===== config.mk =====
export PLATFORM = asap7
export DESIGN_NAME = tuner_seq_ctrl_flat
export DESIGN_NICKNAME = d
export VERILOG_FILES = /design/src/rtl/tuner_seq_ctrl_if.sv /design/src/rtl/tuner_seq_ctrl.sv /design/src/flat_wrapper.sv
export SDC_FILE = /design/constraint.sdc
export NUM_CORES = 1
export LEC_CHECK = 0
export ABC_AREA = 1
export CAP_MARGIN = 20
export CORE_MARGIN = 1
export CORE_UTILIZATION = 45
export CORNER = WC
export DETAILED_ROUTE_END_ITERATION = 6
export DONT_BUFFER_PORTS = 1
export PLACE_DENSITY_LB_ADDON = 0.05
export SYNTH_ARGS = -nofsm -noshare
export SYNTH_HDL_FRONTEND = slang
export SYNTH_SLANG_ARGS = --single-unit

===== constraint.sdc =====
# times in ps, capacitances in fF
create_clock -name i_clk -period 570 [get_ports i_clk]
set_input_delay 57 -clock i_clk [delete_from_list [all_inputs] [get_ports i_clk]]
set_output_delay 57 -clock i_clk [all_outputs]
set_load 5 [all_outputs]

===== src/rtl/tuner_seq_ctrl_if.sv =====
// Handshake and peak-data bus between the tuner sequencer
// and the tuner_phy search/lock consumer sides.
interface tuner_seq_ctrl_if #(
  parameter int DAC_WIDTH  = 8,
  parameter int ADC_WIDTH  = 8,
  parameter int NUM_TARGET = 8,
  localparam int IDXW = $clog2(NUM_TARGET)
);

  logic search_trig_val;
  logic search_trig_rdy;
  logic search_peaks_val;
  logic search_peaks_rdy;

  logic [NUM_TARGET-1:0][DAC_WIDTH-1:0] ring_tune_peaks;
  logic [NUM_TARGET-1:0][ADC_WIDTH-1:0] pwr_peaks;
  logic [IDXW:0]                        peaks_cnt;

  logic [DAC_WIDTH-1:0] cfg_ring_tune_peak;
  logic [ADC_WIDTH-1:0] cfg_pwr_peak;

  logic lock_trig_val;
  logic lock_trig_rdy;
  logic lock_intr_val;
  logic lock_intr_rdy;
  logic lock_resume_val;
  logic lock_resume_rdy;

  modport master (
    output search_trig_val,
    input  search_trig_rdy,
    input  search_peaks_val,
    output search_peaks_rdy,
    input  ring_tune_peaks,
    input  pwr_peaks,
    input  peaks_cnt,
    output cfg_ring_tune_peak,
    output cfg_pwr_peak,
    output lock_trig_val,
    input  lock_trig_rdy,
    input  lock_intr_val,
    output lock_intr_rdy,
    output lock_resume_val,
    input  lock_resume_rdy
  );

  modport slave (
    input  search_trig_val,
    output search_trig_rdy,
    output search_peaks_val,
    input  search_peaks_rdy,
    output ring_tune_peaks,
    output pwr_peaks,
    output peaks_cnt,
    input  cfg_ring_tune_peak,
    input  cfg_pwr_peak,
    input  lock_trig_val,
    output lock_trig_rdy,
    output lock_intr_val,
    input  lock_intr_rdy,
    input  lock_resume_val,
    output lock_resume_rdy
  );

endinterface


===== src/rtl/tuner_seq_ctrl.sv =====
// Tuner ring sequencer: search, pick one peak by index,
// lock on it and resume after lock loss a bounded number of times.
module tuner_seq_ctrl #(
  parameter int DAC_WIDTH  = 8,
  parameter int ADC_WIDTH  = 8,
  parameter int NUM_TARGET = 8,
  parameter int MAX_RETRY  = 3,
  localparam int IDXW = $clog2(NUM_TARGET),
  localparam int RW   = $clog2(MAX_RETRY + 1)
) (
  input  logic            i_clk,
  input  logic            i_rst_n,
  input  logic            i_start,
  input  logic            i_stop,
  input  logic [IDXW-1:0] i_target_idx,
  tuner_seq_ctrl_if.master bus,
  output logic            o_locked,
  output logic [1:0]      o_err,
  output logic [RW-1:0]   o_retry_cnt,
  output logic [3:0]      o_state
);

  typedef enum logic [3:0] {
    IDLE   = 4'd0,
    S_TRIG = 4'd1,
    S_WAIT = 4'd2,
    SELECT = 4'd3,
    L_TRIG = 4'd4,
    LOCKED = 4'd5,
    RESUME = 4'd6,
    ERROR  = 4'd7
  } state_t;

  localparam logic [1:0] ERR_NONE  = 2'd0;
  localparam logic [1:0] ERR_PEAK  = 2'd1;
  localparam logic [1:0] ERR_RETRY = 2'd2;

  state_t state_q;
  state_t state_d;

  logic [IDXW-1:0]      idx_q;
  logic [DAC_WIDTH-1:0] tune_q;
  logic [ADC_WIDTH-1:0] pwr_q;
  logic [IDXW:0]        cnt_q;
  logic [DAC_WIDTH-1:0] cfg_tune_q;
  logic [ADC_WIDTH-1:0] cfg_pwr_q;
  logic [1:0]           err_q;
  logic [RW-1:0]        retry_q;

  logic start_acc;
  logic peaks_xfer;
  logic intr_xfer;
  logic sel_bad;
  logic retry_ok;

  assign start_acc  = i_start && !i_stop
                   && (state_q == IDLE || state_q == ERROR);
  assign peaks_xfer = bus.search_peaks_val && bus.search_peaks_rdy;
  assign intr_xfer  = bus.lock_intr_val && bus.lock_intr_rdy;
  assign sel_bad    = (cnt_q == '0) || ({1'b0, idx_q} >= cnt_q);
  assign retry_ok   = retry_q < RW'(MAX_RETRY);

  // Moore val outputs and stop-gated rdy outputs from the state register
  always_comb begin
    bus.search_trig_val  = 1'b0;
    bus.search_peaks_rdy = 1'b0;
    bus.lock_trig_val    = 1'b0;
    bus.lock_intr_rdy    = 1'b0;
    bus.lock_resume_val  = 1'b0;
    o_locked             = 1'b0;
    unique case (1'b1)
      state_q == S_TRIG: bus.search_trig_val = 1'b1;
      state_q == S_WAIT: bus.search_peaks_rdy = !i_stop;
      state_q == L_TRIG: bus.lock_trig_val = 1'b1;
      state_q == LOCKED: begin
        bus.lock_intr_rdy = !i_stop;
        o_locked          = 1'b1;
      end
      state_q == RESUME: bus.lock_resume_val = 1'b1;
      default: ;
    endcase
  end

  // next-state decode; stop overrides every other event
  always_comb begin
    state_d = state_q;
    unique case (state_q)
      IDLE, ERROR:
        if (start_acc) state_d = S_TRIG;
      S_TRIG:
        if (bus.search_trig_rdy) state_d = S_WAIT;
      S_WAIT:
        if (peaks_xfer) state_d = SELECT;
      SELECT:
        state_d = sel_bad ? ERROR : L_TRIG;
      L_TRIG:
        if (bus.lock_trig_rdy) state_d = LOCKED;
      LOCKED:
        if (intr_xfer) state_d = retry_ok ? RESUME : ERROR;
      RESUME:
        if (bus.lock_resume_rdy) state_d = LOCKED;
      default:
        state_d = IDLE;
    endcase
    if (i_stop) state_d = IDLE;
  end

  // state register
  always_ff @(posedge i_clk or negedge i_rst_n) begin
    if (!i_rst_n) state_q <= IDLE;
    else          state_q <= state_d;
  end

  // captured index/peak data, lock config, error and retry bookkeeping
  always_ff @(posedge i_clk or negedge i_rst_n) begin
    if (!i_rst_n) begin
      idx_q      <= '0;
      tune_q     <= '0;
      pwr_q      <= '0;
      cnt_q      <= '0;
      cfg_tune_q <= '0;
      cfg_pwr_q  <= '0;
      err_q      <= ERR_NONE;
      retry_q    <= '0;
    end else begin
      if (start_acc) begin
        idx_q   <= i_target_idx;
        err_q   <= ERR_NONE;
        retry_q <= '0;
      end
      if (peaks_xfer) begin
        tune_q <= bus.ring_tune_peaks[idx_q];
        pwr_q  <= bus.pwr_peaks[idx_q];
        cnt_q  <= bus.peaks_cnt;
      end
      if (state_q == SELECT && !i_stop) begin
        if (sel_bad) begin
          err_q <= ERR_PEAK;
        end else begin
          cfg_tune_q <= tune_q;
          cfg_pwr_q  <= pwr_q;
        end
      end
      if (intr_xfer) begin
        if (retry_ok) retry_q <= retry_q + RW'(1);
        else          err_q   <= ERR_RETRY;
      end
      if (i_stop) err_q <= ERR_NONE;
    end
  end

  assign bus.cfg_ring_tune_peak = cfg_tune_q;
  assign bus.cfg_pwr_peak       = cfg_pwr_q;
  assign o_err                  = err_q;
  assign o_retry_cnt            = retry_q;
  assign o_state                = state_q;

endmodule


===== src/flat_wrapper.sv =====
// flat-port wrapper written by rule: the top's interface ports become plain ports
module tuner_seq_ctrl_flat 
#(
  parameter int DAC_WIDTH  = 8,
  parameter int ADC_WIDTH  = 8,
  parameter int NUM_TARGET = 8,
  parameter int MAX_RETRY  = 3,
  localparam int IDXW = $clog2(NUM_TARGET),
  localparam int RW   = $clog2(MAX_RETRY + 1)
)
  (i_clk, i_rst_n, i_start, i_stop, i_target_idx, o_locked, o_err, o_retry_cnt, o_state, bus_search_trig_val, bus_search_trig_rdy, bus_search_peaks_val, bus_search_peaks_rdy, bus_ring_tune_peaks, bus_pwr_peaks, bus_peaks_cnt, bus_cfg_ring_tune_peak, bus_cfg_pwr_peak, bus_lock_trig_val, bus_lock_trig_rdy, bus_lock_intr_val, bus_lock_intr_rdy, bus_lock_resume_val, bus_lock_resume_rdy);
  tuner_seq_ctrl_if #(.DAC_WIDTH(DAC_WIDTH), .ADC_WIDTH(ADC_WIDTH), .NUM_TARGET(NUM_TARGET)) bus_i ();
  input  logic i_clk;
  input  logic i_rst_n;
  input  logic i_start;
  input  logic i_stop;
  input  logic [IDXW-1:0] i_target_idx;
  output logic o_locked;
  output logic [1:0] o_err;
  output logic [RW-1:0] o_retry_cnt;
  output logic [3:0] o_state;
  output wire logic [$bits(bus_i.search_trig_val)-1:0] bus_search_trig_val;
  input wire logic [$bits(bus_i.search_trig_rdy)-1:0] bus_search_trig_rdy;
  input wire logic [$bits(bus_i.search_peaks_val)-1:0] bus_search_peaks_val;
  output wire logic [$bits(bus_i.search_peaks_rdy)-1:0] bus_search_peaks_rdy;
  input wire logic [$bits(bus_i.ring_tune_peaks)-1:0] bus_ring_tune_peaks;
  input wire logic [$bits(bus_i.pwr_peaks)-1:0] bus_pwr_peaks;
  input wire logic [$bits(bus_i.peaks_cnt)-1:0] bus_peaks_cnt;
  output wire logic [$bits(bus_i.cfg_ring_tune_peak)-1:0] bus_cfg_ring_tune_peak;
  output wire logic [$bits(bus_i.cfg_pwr_peak)-1:0] bus_cfg_pwr_peak;
  output wire logic [$bits(bus_i.lock_trig_val)-1:0] bus_lock_trig_val;
  input wire logic [$bits(bus_i.lock_trig_rdy)-1:0] bus_lock_trig_rdy;
  input wire logic [$bits(bus_i.lock_intr_val)-1:0] bus_lock_intr_val;
  output wire logic [$bits(bus_i.lock_intr_rdy)-1:0] bus_lock_intr_rdy;
  output wire logic [$bits(bus_i.lock_resume_val)-1:0] bus_lock_resume_val;
  input wire logic [$bits(bus_i.lock_resume_rdy)-1:0] bus_lock_resume_rdy;
  assign bus_search_trig_val = bus_i.search_trig_val;
  assign bus_i.search_trig_rdy = bus_search_trig_rdy;
  assign bus_i.search_peaks_val = bus_search_peaks_val;
  assign bus_search_peaks_rdy = bus_i.search_peaks_rdy;
  assign bus_i.ring_tune_peaks = bus_ring_tune_peaks;
  assign bus_i.pwr_peaks = bus_pwr_peaks;
  assign bus_i.peaks_cnt = bus_peaks_cnt;
  assign bus_cfg_ring_tune_peak = bus_i.cfg_ring_tune_peak;
  assign bus_cfg_pwr_peak = bus_i.cfg_pwr_peak;
  assign bus_lock_trig_val = bus_i.lock_trig_val;
  assign bus_i.lock_trig_rdy = bus_lock_trig_rdy;
  assign bus_i.lock_intr_val = bus_lock_intr_val;
  assign bus_lock_intr_rdy = bus_i.lock_intr_rdy;
  assign bus_lock_resume_val = bus_i.lock_resume_val;
  assign bus_i.lock_resume_rdy = bus_lock_resume_rdy;
  tuner_seq_ctrl #(.DAC_WIDTH(DAC_WIDTH), .ADC_WIDTH(ADC_WIDTH), .NUM_TARGET(NUM_TARGET), .MAX_RETRY(MAX_RETRY)) u_core (.i_clk(i_clk), .i_rst_n(i_rst_n), .i_start(i_start), .i_stop(i_stop), .i_target_idx(i_target_idx), .bus(bus_i), .o_locked(o_locked), .o_err(o_err), .o_retry_cnt(o_retry_cnt), .o_state(o_state));
endmodule

==> impl_metrics.ini, run 1 <==
[run_status]
status = finished clean

[detailed_routing]
route.detailed.drc = 0
drtAntennaViolNets = 0
routedWlPerCell_um = 2.303
vias = 4140
drt-pass1-iter-count = 3
vias_per_cell = 7.126
totalWireLength_mm = 1.338
drt-initial-drc-count = 103

[yosys]
synth_common_cells = AO21x1, OAI21x1, OA21x2
async_flop_share_pct = 100.0
synthTopCellsByArea = DFFASRHQNx1, OAI21x1, OA21x2
yosys_most_used_dff = DFFASRHQNx1
ys_warn_count = 1
ys_seq_area_share_pct = 30.54
ys_ff_latch = 46
netlist.area_leader.share_pct = 30.54
ys_types = 32
avgSynthCellArea_um2 = 0.1252
synth_most_common_cell = AO21x1
yosys.area.top_type = DFFASRHQNx1
synthCells = 456
syn_area_um2 = 57.10

[sta]
period_needed_ps = 514.7
finalSetupViolCount = 0
setup_tns_ps = 0
fmax_ghz = 1.943
slew_headroom_pct = 27.71
fin_worst_skew_ps = 5.706
rsz0062_at_grt = false
slew_viol_final = 0
layout_setup_ws_ps = 55.26
worstMarginPinSlew_ps = 231.3
fin_crit_sh_pct = 90.31
hold_viol_final = 0

[floorplanning]
fp.dieH_um = 13.26
core_um2 = 124.3
die_w_um = 13.26
top_level_ports = 174
rows = 41
die-area_um2 = 175.9
start_util_pct = 45.92

[clock_tree]
worstSkewPairLatency_ps = 84
clock_sinks = 46
h-tree-depth = 2
cts_tree = done
cts_setup_buffers = 0
cts-root-buf = BUFx4
clock_path_buffers = 2
numCtsBuffers = 5
path_clk_slew_ps = 41

[power]
power_density_mw_per_mm2 = 9430
power_leakage_nw = 550.0
power.total_uw = 568.3
vdd_ir_drop_max_mv = 4.083

[placed_design]
dp_slack_ps = 86.30
port_buffers = 0
place_hpwl_mm = 1.061
gp_congestion = 0.5657
dp_cells = 555

[grt]
grt_pass1_wl_mm = 2.047
grt_remaining_overflow = 0
track_usage_pct = 9.160
grt_pass1_vias = 3985
grt_max_degree = 38

[cells_and_area]
diodes = 0
final_nets = 642
syn_to_final_growth_pct = 5.542
drive_above_1_share_pct = 28.26
instances_no_fill = 581

[setup_path]
cp.arrival_ps = 597
endpoint_kind = flip-flop
cp-start-kind = flip-flop
required_ps = 652
max_stage_delay_ps = 170
critPathKind = flip-flop to flip-flop
path_cells = INVx11, NAND2x2, NOR2x2, AND3x1, BUFx3, NOR2x1, AO21x1, BUFx2
crit_fanout = 24
crit_slowest_cell = DFFASRHQNx1

[hold_path]
min_path_type = primary input to flip-flop

[job]
drv_cap = 0
logic make-up after synthesis:
logic type / synth area share (%)
other cells: 0.1532
simple gates: 19.92
buf+inv: 11.01
flops: 30.54
compound gates: 38.38
cells in the final DEF, fill, tap and decap left out, types with 4 or more instances in the layout:
master	instances
DFFASRHQNx1	46
NAND2x1	24
NOR2x1	30
BUFx4	5
INVx2	4
TIEHIx1	46
INVx1	31
OA21x2	64
AND3x1	25
AND2x2	18
AOI21x1	7
OAI21x1	66
AO21x1	72
NAND2x2	6
BUFx2	25
NAND3x1	6
metal layers:
layer / wire length (um) / vias up / global-route usage (%)
M6: 0 / 0 / 0
M1: - / 1575 / -
M5: 132 / 2 / 5.198
M7: 0 / - / 0
M3: 535 / 281 / 15.32
M4: 160 / 113 / 5.015
M2: 509 / 2169 / 20.39
worst paths after layout:
| path | from | endpoint | slack, ps | cells past startpoint |
|---|---|---|---|---|
| max in group asynchronous | i_rst_n | u_core.o_state[1]$_DFFE_PN0P_ | 457 | 4 |
| min in group asynchronous | i_rst_n | u_core.idx_q[0]$_DFFE_PN0P_ | 14 | 3 |
| worst max-delay path | u_core.o_state[1]$_DFFE_PN0P_ | u_core.cnt_q[3]$_DFFE_PN0P_ | 55 | 8 |
| worst min register to register | u_core.tune_q[5]$_DFFE_PN0P_ | u_core.tune_q[5]$_DFFE_PN0P_ | 104 | 2 |
| worst min-delay path | bus_ring_tune_peaks[18] | u_core.tune_q[2]$_DFFE_PN0P_ | 6 | 3 |
| worst max register to register | u_core.o_state[1]$_DFFE_PN0P_ | u_core.cnt_q[3]$_DFFE_PN0P_ | 55 | 8 |
cell type report:
class | instances | area (um2)
tie | 47 | 2.056
clock inverter | 2 | 0.1604
fill | 707 | 64.08
sequential | 46 | 17.44
inverter | 39 | 2.041
timing repair buffer | 29 | 2.304
clock buffer | 6 | 0.5832
multi-input combinational | 330 | 33.29
tap | 82 | 2.391
through the flow:
step / hold slack [ps] / utilization (%) / instance area (um2)
final: 5.503 / 48.46 / 60.26
after global routing: 1.851 / 48.46 / 60.26
after CTS: 3.622 / 48.46 / 60.26
after detailed placement: 30.09 / 46.75 / 58.13
after global placement: 30.06 / 46.75 / 58.13
after floorplan: 28.75 / - / 59.06
worst max-delay path: cells and delay by family, from the launching register on:
| kind | cells | cell delay, ps |
|---|---|---|
| AND/OR/NAND/NOR | 4 | 140 |
| AO/OA/AOI/OAI | 1 | 39 |
| flip-flops | 1 | 170 |
| buffers and inverters | 3 | 143 |
state kept, by name (all words and copies together) (netlist names):
signal and cells:
u_core.bus.cfg_pwr_peak 8, u_core.bus.cfg_ring_tune_peak 8, u_core.cnt_q 4, u_core.idx_q 3, u_core.o_err 2, u_core.o_retry_cnt 2
u_core.o_state 3, u_core.pwr_q 8, u_core.tune_q 8
report_power, final:
group	switching [mW]	internal, mW	leakage (nW)
sequential	0.0276	0.119	105
clock	0.0247	0.0151	11.7
combinational	0.214	0.167	433
total	0.266	0.302	550
repair_timing:
| action | CTS | global route |
|---|---|---|
| hold endpoints to repair | 74 | 0 |
| endpoints found under the setup margin | 0 | 0 |
| hold buffers | 18 | 0 |
(Power assumes the default switching activity.)
==> run 2: changes to the inputs <==
--- a/config.mk
+++ b/config.mk
@@ -10,6 +10,7 @@
 export CORE_MARGIN = 1
 export CORE_UTILIZATION = 45
 export CORNER = WC
+export CTS_CLUSTER_DIAMETER = 10
 export DETAILED_ROUTE_END_ITERATION = 6
 export DONT_BUFFER_PORTS = 1
 export PLACE_DENSITY_LB_ADDON = 0.05
==> constraint.sdc (replaced) <==
# times in ps, capacitances in fF
create_clock -name i_clk -period 610 [get_ports i_clk]
set_input_delay 61 -clock i_clk [delete_from_list [all_inputs] [get_ports i_clk]]
set_output_delay 61 -clock i_clk [all_outputs]
set_load 5 [all_outputs]
==> run 2 against run 1 <==
Compared with the run above: largest cell class unchanged; global-route usage is 0.22 points lower; wire length is 1.4% lower; clock-buffer cell count stayed put; flip-flop and latch count stayed put; die area stayed put; maximum frequency hardly changed; worst hold slack better by 4.3 ps.
==> impl_metrics.ini, run 2 (synthesis gave the netlist of run 1 again) <==
[run_status]
status = finished clean

[cells_and_area]
diodes = 0
mostFrequentLayoutCells = AO21x1, OAI21x1, OA21x2, DFFASRHQNx1, TIEHIx1
final_core_util_pct = 48.30
syn_to_final_growth_pct = 5.184
drive_above_1_share_pct = 27.68
final_common_cell = AO21x1
final_nets = 638
fillers = 677

[sta]
worstMarginPinSlew_ps = 228.9
slew_headroom_pct = 28.45
setup_tns_ps = 0
fmax_ghz = 1.943
fin_crit_sh_pct = 84.39
finalSetupViolCount = 0
fin_worst_skew_ps = 4.916
slew_viol_final = 0
hold_viol_final = 0
period_needed_ps = 514.8
rsz0062_at_grt = false

[clock_tree]
cts.hold.buffers_added = 17
cts_tree = done
numCtsBuffers = 5
path_clk_slew_ps = 42
worstSkewPairLatency_ps = 83
clock_sinks = 46
clock_path_buffers = 2
cts_setup_buffers = 0
cts-root-buf = BUFx4
h-tree-depth = 2

[floorplanning]
die_w_um = 13.26
start_util_pct = 45.92
core_um2 = 124.3
rows = 41
fp.dieH_um = 13.26
die-area_um2 = 175.9
top_level_ports = 174

[power]
vdd_ir_drop_max_mv = 3.720
power_leakage_nw = 546.7
power_density_mw_per_mm2 = 8864
power.total_uw = 532.3

[setup_path]
crit_slowest_cell = DFFASRHQNx1
endpoint_kind = flip-flop
critPathKind = flip-flop to flip-flop
cp-start-kind = flip-flop
cp.arrival_ps = 596
crit_fanout = 24
path_cells = INVx11, NAND2x2, NOR2x2, AND3x1, BUFx3, NOR2x1, AO21x1, BUFx2
max_stage_delay_ps = 176
required_ps = 692

[detailed_routing]
drt-initial-drc-count = 96
drt-pass1-iter-count = 4
vias = 4158
route.detailed.drc = 0
drtAntennaViolNets = 0
vias_per_cell = 7.206
routedWlPerCell_um = 2.286
totalWireLength_mm = 1.319

[grt]
grt_max_degree = 59
track_usage_pct = 8.939
grt_remaining_overflow = 0
grt_pass1_vias = 3923
grt_pass1_wl_mm = 2.013

[job]
drv_cap = 0

[placed_design]
port_buffers = 0
gp_congestion = 0.5782
place_hpwl_mm = 1.047

[hold_path]
min_path_type = primary input to flip-flop
[run 2: cell count changes in the layout (fill, tap and decap cells not counted), sizes merged]
cell and delta:
BUF -4
[run 2: layer usage]
layer	track usage [%]	routed length, um
M2	20.83	522
M7	0	0
M5	5.058	133
M4	4.677	154
M6	0	0
M3	14.34	508
[run 2: where the power goes]
group | switching (mW) | total, mW | internal [mW]
clock network | 0.0239 | 0.0425 | 0.0186
registers | 0.0287 | 0.140 | 0.111
logic | 0.195 | 0.350 | 0.154
[run 2: path summary, 6_finish.rpt]
kind	from	to	slack [ps]	cells past startpoint
max	u_core.o_state[1]$_DFFE_PN0P_	u_core.cnt_q[0]$_DFFE_PN0P_	95	8
min	bus_pwr_peaks[18]	u_core.pwr_q[2]$_DFFE_PN0P_	10	3
max reg2reg	u_core.o_state[1]$_DFFE_PN0P_	u_core.cnt_q[0]$_DFFE_PN0P_	95	8
min reg2reg	u_core.pwr_q[7]$_DFFE_PN0P_	u_core.pwr_q[7]$_DFFE_PN0P_	103	2
max in group asynchronous	i_rst_n	u_core.o_state[0]$_DFFE_PN0P_	498	4
min in group asynchronous	i_rst_n	u_core.idx_q[0]$_DFFE_PN0P_	12	3
[run 2: through the flow]
step           std cells  hold slack [ps]  instance area [um2]  setup slack, ps
6_report             577            9.774                60.06            95.22
5_1_grt              577            6.691                60.06            82.80
4_1_cts              576           0.1570                59.98            97.91
3_5_place_dp         551            34.29                57.77            109.1
3_3_place_gp         551            34.16                57.77            117.5
2_1_floorplan        501            32.75                59.06            233.4
[run 2: area by class of cell]
cell class	instances	area (um2)	share of cell area (%)
Multi-Input combinational cell	330	33.29	55.43
Tie cell	47	2.056	3.423
Sequential cell	46	17.44	29.04
Tap cell	82	2.391	3.982
Clock inverter	2	0.1895	0.3156
Inverter	39	2.041	3.399
Clock buffer	6	0.7144	1.190
Timing Repair Buffer	25	1.939	3.229
[run 2: critical path, delay by kind of cell, from the launching register on]
kind	cells	cell delay (ps)
simple gates	4	140
flops	1	176
compound gates	1	38
buf+inv	3	146
==> run 3: changes to the inputs <==
==> constraint.sdc (replaced) <==
# times in ps, capacitances in fF
create_clock -name i_clk -period 540 [get_ports i_clk]
set_input_delay 54 -clock i_clk [delete_from_list [all_inputs] [get_ports i_clk]]
set_output_delay 54 -clock i_clk [all_outputs]
set_load 5 [all_outputs]
==> run 3 against run 2 <==
Compared with the run above: register-to-register slack worse by 25 ps; sequential share of layout area is 0.93 points lower; die area stayed put; critical endpoint is now u_core.o_err[1]$_DFF_PN0_; design area is 3.3% higher; via count is 0.53% higher; wire length is 0.99% higher.
==> impl_metrics.ini, run 3 (synthesis gave the netlist of run 1 again) <==
[job]
drv_cap = 0

[cells_and_area]
drive_above_1_share_pct = 30.89
final_core_util_pct = 49.89
final_common_cell = AO21x1
diodes = 0
syn_to_final_growth_pct = 8.657
mostFrequentLayoutCells = AO21x1, OAI21x1, OA21x2, DFFASRHQNx1, TIEHIx1
final_nets = 661
fillers = 700

[power]
switchingPower_uw = 284.2
vdd_ir_drop_max_mv = 4.669
comb_power_share_pct = 67.5
clkPwrFrac_pct = 7.4
switching_share_pct = 46.80
seqPwrFrac_pct = 25.1
power_density_mw_per_mm2 = 9787
power_leakage_nw = 575.3
p_int_uw = 322.4

[clock_tree]
h-tree-depth = 2
cts-root-buf = BUFx4
cts_tree = done
clock_sinks = 46
worstSkewPairLatency_ps = 86
path_clk_slew_ps = 43
clock_path_buffers = 2
numCtsBuffers = 5
cts_setup_buffers = 0

[sta]
worstMarginPinSlew_ps = 231.2
slew_viol_final = 0
hold_viol_final = 0
period_needed_ps = 470.1
fmax_ghz = 2.127
fin_worst_skew_ps = 5.535
fin_crit_sh_pct = 87.06
slew_headroom_pct = 27.74
finalSetupViolCount = 0
setup_tns_ps = 0
rsz0062_at_grt = false

[setup_path]
required_ps = 600
critPathKind = flip-flop to flip-flop
cp-start-kind = flip-flop
crit_fanout = 6
cp.arrival_ps = 530
endpoint_kind = flip-flop

[floorplanning]
start_util_pct = 45.92
die_w_um = 13.26
die-area_um2 = 175.9
rows = 41
core_um2 = 124.3
fp.dieH_um = 13.26
top_level_ports = 174

[placed_design]
gp_congestion = 0.5755
port_buffers = 0
place_hpwl_mm = 1.071

[detailed_routing]
m3_wirelength_um = 532
routed-wl-m4_um = 158
vias = 4180
drt-pass1-iter-count = 4
vias_per_cell = 6.967
totalWireLength_mm = 1.332
routedWlPerCell_um = 2.220
drtAntennaViolNets = 0
route.detailed.drc = 0
top_layer = M5
drt-initial-drc-count = 75
m2_length_um = 523

[grt]
grt_pass1_wl_mm = 2.060
grt_max_degree = 47
grt_pass1_vias = 4030
grt_remaining_overflow = 0
track_usage_pct = 9.137

[run_status]
status = finished clean

[hold_path]
min_path_type = primary input to flip-flop
run 3: worst paths after layout:
| kind | start | end | slack, ps | cells after the start |
|---|---|---|---|---|
| worst max-delay path | u_core.o_state[0]$_DFFE_PN0P_ | u_core.o_err[1]$_DFF_PN0_ | 70 | 8 |
| worst min register to register | u_core.tune_q[5]$_DFFE_PN0P_ | u_core.tune_q[5]$_DFFE_PN0P_ | 106 | 2 |
| worst max register to register | u_core.o_state[0]$_DFFE_PN0P_ | u_core.o_err[1]$_DFF_PN0_ | 70 | 8 |
| max in group asynchronous | i_rst_n | u_core.pwr_q[4]$_DFFE_PN0P_ | 485 | 3 |
| min in group asynchronous | i_rst_n | u_core.o_retry_cnt[1]$_DFF_PN0_ | 6 | 3 |
| worst min-delay path | bus_ring_tune_peaks[6] | u_core.tune_q[6]$_DFFE_PN0P_ | 2 | 3 |
run 3: final cells by class:
class                           count  area (um2)  share of cell area, %
Multi-Input combinational cell    330       33.29                  53.65
Sequential cell                    46       17.44                  28.11
Timing Repair Buffer               48       3.805                  6.134
Tap cell                           82       2.391                  3.854
Tie cell                           47       2.056                  3.314
Inverter                           39       2.041                  3.290
Clock buffer                        5      0.5103                 0.8226
Clock inverter                      3      0.5103                 0.8226
run 3: what timing repair did:
action,4_1_cts,5_1_grt
hold buffers,28,7
endpoints found under the setup margin,0,0
endpoints found under the hold margin,74,7
run 3: worst max-delay path: stages (launching register included):
cell	delay, ps
DFFASRHQNx1	158
INVx6	44
NAND2x2	31
NOR2x2	37
AND3x1	66
INVx1	19
OR2x2	39
AOI21x1	17
BUFx2	30
run 3: per-layer routing:
metal  GRT usage [%]  vias up
M6                 0        0
M3             14.55      283
M1                 -     1613
M5             4.732        0
M2             21.59     2178
M7                 0        -
M4             5.060      106
run 3: power by group through the flow:
stage	Clock, mW	Combinational (mW)	Sequential (mW)
floorplan	0	0.392	0.149
global placement	0	0.396	0.155
detailed placement	0	0.397	0.156
CTS	0.0462	0.411	0.153
global route	0.0485	0.431	0.155
finish	0.0448	0.410	0.152
run 3: stage by stage:
stage          power (mW)  worst slack [ps]  instance area (um2)  hold slack (ps)  std cells
6_report           0.6072             69.85                62.04            1.594        600
5_1_grt            0.6349             58.10                62.04          0.04764        600
4_1_cts            0.6099             70.70                61.53          0.07169        593
3_5_place_dp       0.5524             96.78                58.32            27.11        557
3_3_place_gp       0.5513             98.43                58.32            27.23        557
2_1_floorplan      0.5407             163.4                59.06            25.75        501
